===== config.mk =====
export PLATFORM = asap7
export DESIGN_NAME = uart_rx_framer
export DESIGN_NICKNAME = d
export VERILOG_FILES = /design/src/rtl/uart_pkg.sv /design/src/rtl/uart_rx_sync.sv /design/src/rtl/uart_rx_framer.sv
export SDC_FILE = /design/constraint.sdc
export NUM_CORES = 1
export LEC_CHECK = 0
export ABC_CLOCK_PERIOD_IN_PS = 250
export BUFFER_PORTS_ARGS = -buffer_cell BUFx2_ASAP7_75t_R
export CORE_MARGIN = 0.75
export CORE_UTILIZATION = 60
export CORNER = BC
export DETAILED_ROUTE_END_ITERATION = 8
export GPL_TIMING_DRIVEN = 0
export PLACE_DENSITY_LB_ADDON = 0.12
export SYNTH_ARGS = -nofsm -noshare
export SYNTH_HDL_FRONTEND = slang
export SYNTH_HIERARCHICAL = 1
export SYNTH_MINIMUM_KEEP_SIZE = 0
export SYNTH_SLANG_ARGS = --single-unit

===== constraint.sdc =====
# times in ps, capacitances in fF
create_clock -name i_clock -period 250 [get_ports i_clock]
set_input_delay 50 -clock i_clock [delete_from_list [all_inputs] [get_ports i_clock]]
set_output_delay 50 -clock i_clock [all_outputs]
set_load 2 [all_outputs]

===== src/rtl/uart_pkg.sv =====
// Shared types and helpers for the UART receive path.
package uart_pkg;

  localparam int UART_DATA_BITS = 8;

  typedef enum logic [2:0] {
    IDLE,
    START,
    DATA,
    PARITY,
    STOP,
    WAIT_IDLE
  } rx_state_t;

  function automatic logic majority3(input logic a, input logic b, input logic c);
    return (a & b) | (a & c) | (b & c);
  endfunction

endpackage


===== src/rtl/uart_rx_sync.sv =====
// Two-flop synchroniser for the asynchronous serial line; resets to the idle (high) level.
module uart_rx_sync (
  input  logic clock,
  input  logic reset,
  input  logic line,
  output logic line_sync
);

  logic meta;

  always_ff @(posedge clock) begin
    if (reset) begin
      meta      <= 1'b1;
      line_sync <= 1'b1;
    end else begin
      meta      <= line;
      line_sync <= meta;
    end
  end

endmodule


===== src/rtl/uart_rx_framer.sv =====
// UART 8N1 receiver with majority sampling, glitch rejection, framing/break/overrun flags and a
// valid/ready output register. Optional parity bit when UART_PARITY_EN is defined.
//
// state     | meaning
// IDLE      | line high, waiting for a start edge
// START     | confirming the start bit at mid-bit, rejecting glitches
// DATA      | shifting in 8 data bits, LSB first
// PARITY    | sampling the parity bit (UART_PARITY_EN only)
// STOP      | half stop bit: deliver the byte or flag a framing error
// WAIT_IDLE | after a framing error, hold until the line returns high
module uart_rx_framer
  import uart_pkg::*;
#(
  parameter int CLKS_PER_BIT = 87,
  parameter bit PARITY_ODD   = 1'b0
) (
  input  logic       i_clock,
  input  logic       i_reset,
  input  logic       i_rx_serial,
  input  logic       i_rx_ready,
  output logic       o_rx_valid,
  output logic [7:0] o_rx_byte,
  output logic       o_rx_busy,
  output logic       o_frame_err,
  output logic       o_break,
  output logic       o_overrun,
  output logic       o_parity_err
);

  localparam int CW = $clog2(CLKS_PER_BIT);
  localparam logic [CW-1:0] CNT_LAST = CW'(CLKS_PER_BIT - 1);
  localparam logic [CW-1:0] SMP_A    = CW'(CLKS_PER_BIT / 2 - 1);
  localparam logic [CW-1:0] SMP_B    = CW'(CLKS_PER_BIT / 2);
  localparam logic [CW-1:0] SMP_C    = CW'(CLKS_PER_BIT / 2 + 1);
  localparam logic [2:0]    BIT_LAST = 3'(UART_DATA_BITS - 1);

  rx_state_t state, state_nx;

  logic                      line_s;
  logic [CW-1:0]             cnt, cnt_nx;
  logic [2:0]                bit_idx, bit_idx_nx;
  logic [UART_DATA_BITS-1:0] shift, shift_nx;
  logic                      s0, s0_nx, s1, s1_nx;
  logic                      maj, mid, bit_end;
  logic                      deliver_q, deliver_nx;
  logic                      ferr_nx, brk_nx;
  logic                      par_bad;

  uart_rx_sync u_sync (
    .clock    (i_clock),
    .reset    (i_reset),
    .line     (i_rx_serial),
    .line_sync(line_s)
  );

  assign maj       = majority3(s0, s1, line_s);
  assign mid       = (cnt == SMP_C);
  assign bit_end   = (cnt == CNT_LAST);
  assign o_rx_busy = (state != IDLE);

`ifdef UART_PARITY_EN
  logic perr_nx, par_bad_nx;

  always_ff @(posedge i_clock) begin
    if (i_reset) begin
      par_bad      <= 1'b0;
      o_parity_err <= 1'b0;
    end else begin
      par_bad      <= par_bad_nx;
      o_parity_err <= perr_nx;
    end
  end
`else
  assign par_bad = 1'b0;
  // PARITY_ODD has no effect on the 8N1 build
  assign o_parity_err = 1'b0 & PARITY_ODD;
`endif

  always_ff @(posedge i_clock) begin
    if (i_reset) state <= IDLE;
    else         state <= state_nx;
  end

  always_comb begin
    state_nx   = state;
    cnt_nx     = bit_end ? '0 : cnt + CW'(1);
    bit_idx_nx = bit_idx;
    shift_nx   = shift;
    s0_nx      = (cnt == SMP_A) ? line_s : s0;
    s1_nx      = (cnt == SMP_B) ? line_s : s1;
    deliver_nx = 1'b0;
    ferr_nx    = 1'b0;
    brk_nx     = 1'b0;
`ifdef UART_PARITY_EN
    perr_nx    = 1'b0;
    par_bad_nx = par_bad;
`endif
    case (state)
      IDLE: begin
        cnt_nx     = '0;
        bit_idx_nx = '0;
`ifdef UART_PARITY_EN
        par_bad_nx = 1'b0;
`endif
        if (!line_s) state_nx = START;
      end
      START: begin
        if (mid && maj)   state_nx = IDLE;
        else if (bit_end) state_nx = DATA;
      end
      DATA: begin
        if (mid) shift_nx = {maj, shift[UART_DATA_BITS-1:1]};
        if (bit_end) begin
          bit_idx_nx = bit_idx + 3'd1;
`ifdef UART_PARITY_EN
          if (bit_idx == BIT_LAST) state_nx = PARITY;
`else
          if (bit_idx == BIT_LAST) state_nx = STOP;
`endif
        end
      end
`ifdef UART_PARITY_EN
      PARITY: begin
        // even parity expects the bit to equal the XOR of the data bits
        if (mid && (maj != ((^shift) ^ PARITY_ODD))) begin
          perr_nx    = 1'b1;
          par_bad_nx = 1'b1;
        end
        if (bit_end) state_nx = STOP;
      end
`endif
      STOP: begin
        if (mid) begin
          if (maj) begin
            deliver_nx = !par_bad;
            state_nx   = IDLE;
          end else begin
            ferr_nx  = 1'b1;
            brk_nx   = (shift == '0);
            state_nx = WAIT_IDLE;
          end
        end
      end
      WAIT_IDLE: begin
        if (line_s) state_nx = IDLE;
      end
      default: state_nx = IDLE;
    endcase
  end

  always_ff @(posedge i_clock) begin
    if (i_reset) begin
      cnt         <= '0;
      bit_idx     <= '0;
      shift       <= '0;
      s0          <= 1'b1;
      s1          <= 1'b1;
      deliver_q   <= 1'b0;
      o_frame_err <= 1'b0;
      o_break     <= 1'b0;
      o_overrun   <= 1'b0;
      o_rx_valid  <= 1'b0;
      o_rx_byte   <= '0;
    end else begin
      cnt         <= cnt_nx;
      bit_idx     <= bit_idx_nx;
      shift       <= shift_nx;
      s0          <= s0_nx;
      s1          <= s1_nx;
      deliver_q   <= deliver_nx;
      o_frame_err <= ferr_nx;
      o_break     <= brk_nx;
      o_overrun   <= 1'b0;
      // shift is untouched in IDLE, so it still holds the byte one cycle after the stop decision
      if (deliver_q) begin
        if (!o_rx_valid || i_rx_ready) begin
          o_rx_byte  <= shift;
          o_rx_valid <= 1'b1;
        end else begin
          o_overrun <= 1'b1;
        end
      end else if (o_rx_valid && i_rx_ready) begin
        o_rx_valid <= 1'b0;
      end
    end
  end

endmodule

Word level (Yosys, flattened, before mapping)
Index checks and enable logic that the tools add are counted.
Word-level totals
  bits in writable memories: 0
  word-level logic and storage cells: 75
  memories: 0
  memory bits (read-only): 0
  bits in latches: 0
  register bits: 38
Cells by class
  $lt $le $gt $ge: 0
  shift-type cells: 0
  bitwise operators: 8
  divide/modulo/power cells: 0
  equal/unequal tests: 16
  reduce and logical (&&, ||, !) cells: 18
  multipliers: 0
  add/subtract/negate cells: 2
  mux-type cells: 17
Operators by type and width (count)
  $mux 3: 9
  $eq 7x6->1 const B: 3
  $pmux 3 s5: 1
  $eq 3x3->1 const B: 3
  $logic_not 8->1: 1
  $ne 2x2->1 const B: 4
  $reduce_and 2->1: 4
  $add 7x1->7 const B: 1
  $eq 7x7->1 const B: 1
  $mux 1: 6
  $pmux 3 s2: 1
  $reduce_and 6->1: 1
  $reduce_or 3->1: 2
  $ne 2x1->1 const B: 2
  $reduce_bool 2->1: 2
  $reduce_or 4->1: 1
  $add 3x1->3 const B: 1
  $and 1x1->1: 3
  $eq 3x1->1 const B: 1
  $eq 3x2->1 const B: 1
  $logic_not 3->1: 1
  $ne 3x3->1 const B: 1
  $not 1->1: 3
  $reduce_bool 3->1: 1
  other kinds (5): 7

Depth between registers and ports, before layout
Gate-level depths: netlist (run 1).
  word-level depth: 6
  mapped depth: 7

Hierarchy
Netlist (run 1), hierarchy kept.
By module, submodules not included
  uart_rx_framer: instances 1, cells an instance 206, area each 25.982 µm², seq. area each 10.498 µm²
  uart_rx_sync: instances 1, cells an instance 6, area each 1.006 µm², seq. area each 0.583 µm²

Worst setup path after synthesis (run 1)
Ideal clock, no wire load.
  path kind: reg-to-reg
  start point: register cnt[1]
  end point: register state[0]
  required time: 239.9 ps
  data arrival time: 165.7 ps
  buffers on the path: 0
  setup slack: 74.2 ps
  setup time: 10.1 ps
  stages on the path, launching flop included: 6
  cell sequence: DFFHQNx1 > INVx1 > OR3x1 > OR4x1 > AO221x1 > OA211x2
Between the ends
  word-level cells in the longest chain between the ends: 4
  elaborated cells between the ends (all ways): 9
RTL lines
  start, declared: RTL line uart_rx_framer.sv:40  | logic [CW-1:0] cnt, cnt_nx;
  start signal, assigned: RTL line uart_rx_framer.sv:165  | cnt <= cnt_nx;
  $eq 7x6->1: RTL line uart_rx_framer.sv:57  | assign mid = (cnt == SMP_C);
  $logic_and 1x1->1: RTL line uart_rx_framer.sv:108  | if (mid && maj) state_nx = IDLE;
  $ne 3x3->1 (no source line) or $mux 3 (tied branches)
  $reduce_and 6->1 (no source line) or $pmux 3 s5 (tied branches)
  end signal, assigned: RTL line uart_rx_framer.sv:81  | else state <= state_nx;
  end, declared: RTL line uart_rx_framer.sv:37  | rx_state_t state, state_nx;
Parallel ways exist; a longest one is shown, timed or not.
A chain may end at the register's enable or synchronous reset.

Final worst setup path (run 1)
  start point: register state[2]
  end point: output port o_rx_busy
Between the ends
  word-level cells in the longest chain between the ends: 1
RTL lines
  $reduce_bool 3->1: RTL line uart_rx_framer.sv:59  | assign o_rx_busy = (state != IDLE);
  end, declared: RTL line uart_rx_framer.sv:23  | output logic o_rx_busy,
Every way passes these cells.

==> results of run 1 <==
## layout by cell type (no fill, tap or decap), types with 2 or more instances in the layout
cell type and instances:
OR2x2 2, AOI21x1 2, OA211x2 19, OAI21x1 3
AOI221x1 2, OR3x1 13, NAND2x1 25, AND2x2 7
INVx3 2, AO21x1 5, NOR2x1 3, BUFx2 28
AND4x1 7, AND3x1 11, OR4x1 5, AO221x1 2
AO31x2 2, MAJx2 2, BUFx6f 2, INVx1 34
INVx2 3, DFFHQNx1 38, OA21x2 6
## report_power, final
part,internal (uW),switching (uW),leakage [uW]
Sequential,245,12.4,0.00612
Clock,41.2,79.4,0.000402
Combinational,73.6,86.2,0.0132
## sequential cells by signal, summed over array words and instances, names as in the netlist
| name | flops |
|---|---|
| deliver_q | 1 |
| bit_idx | 3 |
| cnt | 7 |
| o_break | 1 |
| u_sync/line_sync | 1 |
| o_rx_byte | 8 |
| shift | 8 |
| o_frame_err | 1 |
| s1 | 1 |
| state | 3 |
| u_sync/meta | 1 |
| o_overrun | 1 |
| s0 | 1 |
| o_rx_valid | 1 |
## per-stage QoR
step / power [uW] / hold WS [ps] / util / setup WS, ps / cell area, um2
after CTS: 537 / 20.4 / 0.696 / 42.2 / 30.2
final: 537 / 20.8 / 0.696 / 42.6 / 30.2
after global routing: 550 / 20.6 / 0.696 / 37.6 / 30.2
after floorplan: 402 / 33.3 / - / 74.2 / 27.0
after detailed placement: 425 / 33.8 / 0.681 / 62.4 / 29.6
after global placement: 420 / 33.6 / 0.681 / 65.1 / 29.6
## worst register-to-register path, stage by stage, from the launching register on
cell and delay [ps]:
DFFHQNx1 54, INVx1 18, OR3x1 29, OR4x1 32, AO221x1 26, AOI221x1 14
## layout make-up
cell class / instances / area (um2)
plain buffers: 10 / 0.889
clock buffers: 6 / 0.481
clock inverters: 2 / 0.146
fillers: 250 / 13.2
inverters: 37 / 1.66
multi-input cells: 126 / 13.3
flip-flops and latches: 38 / 11.1
well taps: 48 / 1.40
tie cells: 1 / 0.0437
repair buffers: 16 / 1.17
## cells by family (layout without fill, tap and decap cells)
group                    Yosys count  in the layout  synth area share
adder cells (fa/ha/maj)            2              2           0.00972
flip-flops                        38             38             0.411
AND/OR/NAND/NOR                   79             79             0.273
XOR/XNOR                           2              2            0.0124
AO/OA/AOI/OAI                     43             43             0.198
buffers and inverters             47             71            0.0945
other                              1              1           0.00162
## final timing paths
path,from,end
setup reg to reg,cnt[1],state[2]
hold / removal,i_reset,u_sync/line_sync
hold reg to reg,u_sync/meta,u_sync/line_sync
setup / recovery,state[2],o_rx_busy
## metal layers
layer | track usage | wire, um
M4 | 0.0289 | 36
M3 | 0.196 | 230
M2 | 0.151 | 146
M6 | 0 | 0
M7 | 0 | 0
M5 | 0.0259 | 12
==> metrics.txt, run 1 <==
Yosys reg bits=38; Hold Fails Final Rpt=0; area growth from synthesis to layout=11.8%; Mapped Cells=212; pins over their slew limit=0; placed wire-length estimate=340 um; global route overflow=0; slowest CP cell=DFFHQNx1; Worst Max-Slew Pin Slew=41.5 ps; Worst Setup Start Kind=register; IO Port Bufs=16; sequential area share after synthesis=0.411; cell family with most CP delay=flip-flops; Setup Skew=3.65 ps; vias=1785; Yosys Warn Count=33; # nets final=239; DRT iter0 DRCs=15; synth top area cells=DFFHQNx1 (41%), OA211x2 (8.2%), NAND2x1 (8.1%), INVx1 (5.5%), OR3x1 (4.2%); die area=67.3 um2; vias in the first global route=1818; Hold Buf Count CTS=0; cell accounting for the most synthesized area=DFFHQNx1; WS Path Type=reg2out; Worst-path clk slew=27 ps; Rows=24; RSZ-0062 raised after global routing=false; Num CTS Buffers=5; synth unique cells=34; vias per cell=6.29; average wire per standard cell=1.50 um; worst path bufs/invs=1; synth cell count leaders=DFFHQNx1 (38), INVx1 (34), NAND2x1 (25); Final period util=0.830; share of flip-flops with an asynchronous set or reset=0; Post-Syn Nets=216; Fmax=4.82 GHz; final setup fails=0; CP Max Fanout=6; outcome=finished, final reports clean; GRT Resource Usage Total=0.0838; DR DRC count=0; R2R cell count=5; # IOs=18; CP cell instances=AND2x2, NAND2x1, BUFx2; Clock Tree Buf Depth=2; ant diodes=0; TNS Setup=0 ps; Initial DRT Pass Iterations=3; share of cells above drive strength 1=0.352; Hold Crit Depth=3; TritonCTS clock tree=done; Crit path depth=3; Vert. Die Dim=8.21 um; placed cell count=276; max-cap viol count=0; pwr dens=17800 nW/um2; leak pwr=0.0197 uW; R2R Setup Slk=64 ps; count leader, synth=DFFHQNx1; Tmin final=207 ps; VDD IR max=3.76 mV; first-pass GRT wire length=729 um; Slew HR=0.870; Hold Crit Class=in2reg; Post-Syn Area=27.0 um2; Avg Cell Area, Syn=0.127 um2; CP peak stage delay=52 ps; GP Congestion=0.537; Sink Count=38; core box area=43.4 um2; Final Non-Filler Cells=284; Clock Latency Late Sink=39 ps; Initial Util=0.622; crit path DAT=157 ps; top-area cell type share of the netlist area=0.411; post-cts resize count=0; ys flop type=DFFHQNx1; Die Width=8.21 um; postcts setup bufs=0; Root Driver=BUFx2; pin count of the biggest net entering global routing=13; Post-DRT Antenna Nets=0; CP Data Required Time=200 ps; Worst setup EP type=output pin; H-tree levels=2; final wirelength=425 um
Power figures use the tool's default switching activity.
==> run 2: changes to the inputs <==
--- a/config.mk
+++ b/config.mk
@@ -5,10 +5,10 @@
 export SDC_FILE = /design/constraint.sdc
 export NUM_CORES = 1
 export LEC_CHECK = 0
-export ABC_CLOCK_PERIOD_IN_PS = 250
+export ABC_CLOCK_PERIOD_IN_PS = 190
 export BUFFER_PORTS_ARGS = -buffer_cell BUFx2_ASAP7_75t_R
 export CORE_MARGIN = 0.75
-export CORE_UTILIZATION = 60
+export CORE_UTILIZATION = 53
 export CORNER = BC
 export DETAILED_ROUTE_END_ITERATION = 8
 export GPL_TIMING_DRIVEN = 0
==> constraint.sdc (replaced) <==
# times in ps, capacitances in fF
create_clock -name i_clock -period 190 [get_ports i_clock]
set_input_delay 38 -clock i_clock [delete_from_list [all_inputs] [get_ports i_clock]]
set_output_delay 38 -clock i_clock [all_outputs]
set_load 2 [all_outputs]
==> metrics.txt, run 2 (same netlist as run 1, synthesis figures left out) <==
outcome=finished, final reports clean; CP Max Fanout=8 (+2); Post-DRT Antenna Nets=0 (unchanged); Initial DRT Pass Iterations=4 (+1); RSZ-0062 raised after global routing=false; GRT Resource Usage Total=0.0740 (-0.00982); pins over their slew limit=0 (unchanged); RR Startpoint=cnt[4]; final wirelength=425 um (unchanged); crit path DAT=214 ps (+57 ps); CP Data Required Time=221 ps (+21 ps); post-route cell area=30.7 um2 (+1.8%); most frequent cells in the layout=DFFHQNx1 (35), INVx1 (34), BUFx2 (29); GP Congestion=0.517 (-3.7%); H-tree levels=2 (unchanged); Worst R2R End=shift[2]; Setup Skew=2.92 ps (-0.732 ps); DRT iter0 DRCs=42 (+27); Worst setup EP type=register; die area=74.6 um2 (+11%); placed wire-length estimate=318 um (-6.6%); IO Port Bufs=16 (unchanged); Clock Latency Late Sink=39 ps (about the same); Hold Crit Class=in2reg; Total Power Consumption=756 uW (+41%); Num CTS Buffers=5 (unchanged); Rows=26 (+8.3%); Worst Setup Start Kind=register; Final period util=0.962; vias=1836 (+2.9%); VDD IR max=5.42 mV (+44%); utilization after layout=0.614 (-0.0813); share of cells above drive strength 1=0.370 (+0.0181); max-cap viol count=0 (unchanged); # IOs=18 (unchanged); pin count of the biggest net entering global routing=12 (-1); Hold Path Origin=i_reset; Root Driver=BUFx2; Clock Tree Buf Depth=2 (unchanged); first-pass GRT wire length=721 um (-1.1%); average wire per standard cell=1.47 um (-2.1%); Hold Crit Depth=3 (unchanged); TritonCTS clock tree=done; leak pwr=0.0203 uW (+3.2%); Worst-path clk slew=25 ps (-2 ps); DR DRC count=0 (unchanged); WS Path Type=reg2reg; final setup fails=0 (unchanged); Fmax=5.47 GHz; Die Width=8.64 um (+5.2%); Worst Max-Slew Pin Slew=42.4 ps (+0.889 ps); TNS Setup=0 ps (unchanged); # nets final=241 (+0.84%); most common cell after layout, fill and taps aside=DFFHQNx1; vias in the first global route=1647 (-9.4%); Initial Util=0.539 (-0.0826); Hold Fails Final Rpt=0 (unchanged); top flop regs=o_rx_byte: 8 flops, shift: 8 flops, cnt: 7 flops; Sink Count=38 (unchanged); Placed Area=29.7 um2 (+0.39%); Vert. Die Dim=8.64 um (+5.2%); R2R Setup Slk=7 ps (-57 ps); core box area=50.0 um2 (+15%); Tmin final=183 ps; R2R cell count=6 (+1); vias per cell=6.33 (+0.73%); Slew HR=0.867 (-0.00278); area growth from synthesis to layout=13.9%; hold endpoint=u_sync/line_sync; pwr dens=24600 nW/um2 (+38%); ant diodes=0 (unchanged); global route overflow=0 (unchanged)
==> run 2: cell types whose count changed in the layout (fill, tap and decap cells not counted), sizes merged <==
cell and delta:
BUF +4, INV -2
==> run 2: report_power, final <==
| group | internal, uW | switching (uW) | leakage (uW) |
|---|---|---|---|
| Sequential | 325 | 10.3 | 0.00625 |
| Clock | 90.3 | 100 | 0.000576 |
| Combinational | 111 | 120 | 0.0135 |
==> run 2: repair_timing <==
| item | CTS | global route |
|---|---|---|
| gates resized for setup | 2 | 2 |
| setup buffers | 2 | 0 |
| hold buffers | 0 | 0 |
| setup endpoints to repair | 1 | 4 |
| pin swaps | 0 | 0 |
==> run 2: final cells by class <==
cell class / instances / area (um2)
sequential: 38 / 11.1
tie: 1 / 0.0437
clock buffer: 8 / 0.787
multi-input combinational: 126 / 13.4
timing repair buffer: 18 / 1.34
fill: 274 / 19.3
inverter: 37 / 1.66
tap: 52 / 1.52
buffer: 10 / 0.889
==> run 2: layer usage <==
layer,vias to the layer above,wire length [um],part of all wire,GRT usage
M4,15,26,0.061,0.0245
M7,-,0,0,0
M2,975,170,0.40,0.153
M6,0,0,0,0
M1,763,-,-,-
M3,83,216,0.51,0.153
M5,0,12,0.028,0.0286
==> run 2: how the worst max path moves through the flow <==
stage | startpoint | to | slack, ps | depth (start not counted)
after floorplan | cnt[1] | state[0] | 14 | 5
after global placement | cnt[1] | state[0] | 4 | 5
after detailed placement | cnt[1] | shift[4] | 5 | 6
after CTS | cnt[1] | shift[2] | 6 | 6
after global routing | cnt[4] | shift[2] | 1 | 6
final | cnt[4] | shift[2] | 7 | 6
==> run 2: worst max-delay path, cell delays in order, from the launching register on <==
cell and delay [ps]:
DFFHQNx1 56, INVx2 9, OR4x1 34, OR3x1 23
BUFx2 22, NAND2x1 10, OA211x2 20
==> run 2: metrics by stage <==
stage / cells / hold WS [ps] / setup WS (ps)
2_1_floorplan: 212 / 33.3 / 14.2
3_3_place_gp: 280 / 33.8 / 4.29
3_5_place_dp: 280 / 33.9 / 4.87
4_1_cts: 290 / 8.71 / 6.12
5_1_grt: 290 / 7.48 / 1.20
6_report: 290 / 8.98 / 7.31
==> run 3: changes to the inputs <==
--- a/config.mk
+++ b/config.mk
@@ -5,10 +5,10 @@
 export SDC_FILE = /design/constraint.sdc
 export NUM_CORES = 1
 export LEC_CHECK = 0
-export ABC_CLOCK_PERIOD_IN_PS = 190
+export ABC_CLOCK_PERIOD_IN_PS = 187
 export BUFFER_PORTS_ARGS = -buffer_cell BUFx2_ASAP7_75t_R
 export CORE_MARGIN = 0.75
-export CORE_UTILIZATION = 53
+export CORE_UTILIZATION = 59
 export CORNER = BC
 export DETAILED_ROUTE_END_ITERATION = 8
 export GPL_TIMING_DRIVEN = 0
==> constraint.sdc (replaced) <==
# times in ps, capacitances in fF
create_clock -name i_clock -period 187 [get_ports i_clock]
set_input_delay 37.4 -clock i_clock [delete_from_list [all_inputs] [get_ports i_clock]]
set_output_delay 37.4 -clock i_clock [all_outputs]
set_load 2 [all_outputs]
==> metrics.txt, run 3 (same netlist as run 1, synthesis figures left out) <==
outcome=finished, final reports clean; Setup Skew=3.35 ps (+0.435 ps); Clock Latency Late Sink=38 ps (about the same); Worst Max-Slew Pin Slew=41.1 ps (-1.36 ps); Final Non-Filler Cells=286 (-1.4%); crit path DAT=213 ps (about the same); FILL cells=238 (-13%); Tmin final=181 ps (-2.08 ps); GRT Resource Usage Total=0.0839 (+0.00994); TritonCTS clock tree=done; Worst setup EP type=register; Post-DRT Antenna Nets=0 (unchanged); final setup fails=0 (unchanged); Root Driver=BUFx2; average wire per standard cell=1.51 um (+3.3%); # nets final=241 (unchanged); DRT iter0 DRCs=13 (-69%); Fmax=5.54 GHz (+1.1%); Die Width=8.26 um (-4.3%); GP Congestion=0.526 (+1.7%); VDD IR max=5.20 mV (-4.0%); pwr dens=23900 nW/um2 (-2.8%); most common cell after layout, fill and taps aside=DFFHQNx1; DR DRC count=0 (unchanged); Psw=237 uW (+2.6%); Num CTS Buffers=5 (unchanged); pin count of the biggest net entering global routing=13 (+1); Worst-path clk slew=26 ps (about the same); WS Path Type=reg2reg; Hold Fails Final Rpt=0 (unchanged); worst hold slack=8.77 ps (-0.205 ps); final wirelength=433 um (+1.9%); placed cell count=276 (-1.4%); TNS Setup=0 ps (unchanged); # IOs=18 (unchanged); Clock Tree Buf Depth=2 (unchanged); Multi-input gate area=13.3 um2 (-0.44%); Final period util=0.966 (+0.00433); area growth from synthesis to layout=12.6%; Sink Count=38 (unchanged); Rows=24 (-7.7%); M4 global-route usage=0.0271 (+0.00254); top flop regs=o_rx_byte: 8 flops, shift: 8 flops, cnt: 7 flops; GRT M3 Usage=0.189 (+0.0358); R2R Setup Slk=6 ps (about the same); Clock Power Share=0.220 (-0.032); CP Data Required Time=220 ps (-2 ps); Slew HR=0.872 (+0.00425); Most Crowded Layer GR=M3; most frequent cells in the layout=DFFHQNx1 (36), INVx1 (34), BUFx2 (28); Hold Crit Class=in2reg; Reg power frac=0.462 (+0.019); leak pwr=0.0200 uW (-1.6%); H-tree levels=2 (unchanged); Initial Util=0.617 (+0.0777); vias per cell=6.42 (+1.4%); Initial DRT Pass Iterations=2 (-2); first-pass GRT wire length=723 um (+0.28%); Int Pwr=490 uW (-6.8%); M2 GRT Util=0.164 (+0.0117); ant diodes=0 (unchanged); global route overflow=0 (unchanged); post-route cell area=30.4 um2 (-1.1%); Placed Area=29.6 um2 (-0.39%); sw frac=0.326 (+0.0207); pins over their slew limit=0 (unchanged); register area=11.1 um2 (-0.13%); share of cells above drive strength 1=0.366 (-0.00420); vias=1836 (unchanged); Worst Setup Start Kind=register; placed wire-length estimate=339 um (+6.8%); max-cap viol count=0 (unchanged); vias in the first global route=1744 (+5.9%); die area=68.3 um2 (-8.4%); Hold Buf Count CTS=0 (unchanged); Logic pwr share=0.318 (+0.013); RSZ-0062 raised after global routing=false; IO Port Bufs=16 (unchanged); Vert. Die Dim=8.26 um (-4.3%); core box area=43.7 um2 (-13%); CP Max Fanout=8 (unchanged)
run 3: changes by cell type in the layout (fill, tap and decap cells not counted):
| cell | previous run | this run |
|---|---|---|
| AND2x2 | 6 | 7 |
| BUFx2 | 29 | 28 |
| DFFHQNx1 | 35 | 36 |
| AND2x4 | 2 | 1 |
| INVx3 | 0 | 2 |
| BUFx12 | 1 | 0 |
| DFFHQNx2 | 3 | 2 |
run 3: layer usage:
layer / share of wire / up-vias / routed length [um]
M4: 0.081 / 9 / 35
M5: 0.018 / 0 / 8
M1: - / 763 / -
M2: 0.35 / 988 / 153
M7: 0 / - / 0
M3: 0.54 / 76 / 235
M6: 0 / 0 / 0
run 3: final timing paths:
path                             startpoint                to  cells after the start
worst max register to register       cnt[1]          shift[5]                      6
worst min register to register  u_sync/meta  u_sync/line_sync                      1
worst min-delay path                i_reset  u_sync/line_sync                      3
worst max-delay path                 cnt[1]          shift[5]                      6
run 3: worst max-delay path, cell delays in order, from the launching register on:
cell      delay, ps
DFFHQNx2         53
INVx1            15
OR3x1            29
OR3x1            22
BUFx2            22
NAND2x1          11
OA211x2          21
run 3: layout make-up:
class,count,area share
Tap cell,48,0.0461
Buffer,10,0.0293
Clock buffer,6,0.0158
Multi-Input combinational cell,126,0.438
Tie cell,1,0.00144
Clock inverter,2,0.00480
Inverter,37,0.0547
Sequential cell,38,0.366
Timing Repair Buffer,18,0.0441
run 3: power groups by stage:
stage | clock [uW] | sequential, uW | combinational, uW
6_report | 160 | 336 | 231
5_1_grt | 172 | 336 | 241
4_1_cts | 162 | 335 | 230
3_5_place_dp | 0 | 356 | 209
3_3_place_gp | 0 | 356 | 206
2_1_floorplan | 0 | 354 | 184
run 3: repair_timing:
item                       4_1_cts  5_1_grt
setup endpoints to repair        1        6
setup buffers                    2        0
resized for setup                0        2
hold endpoints to repair         0        0
run 3: per-stage QoR:
step | utilization | setup slack [ps] | total power, uW
final | 0.695 | 6.39 | 727
after global routing | 0.695 | 0.927 | 750
after CTS | 0.694 | 3.30 | 727
after detailed placement | 0.676 | 1.31 | 565
after global placement | 0.676 | 3.44 | 561
after floorplan | - | 11.2 | 538
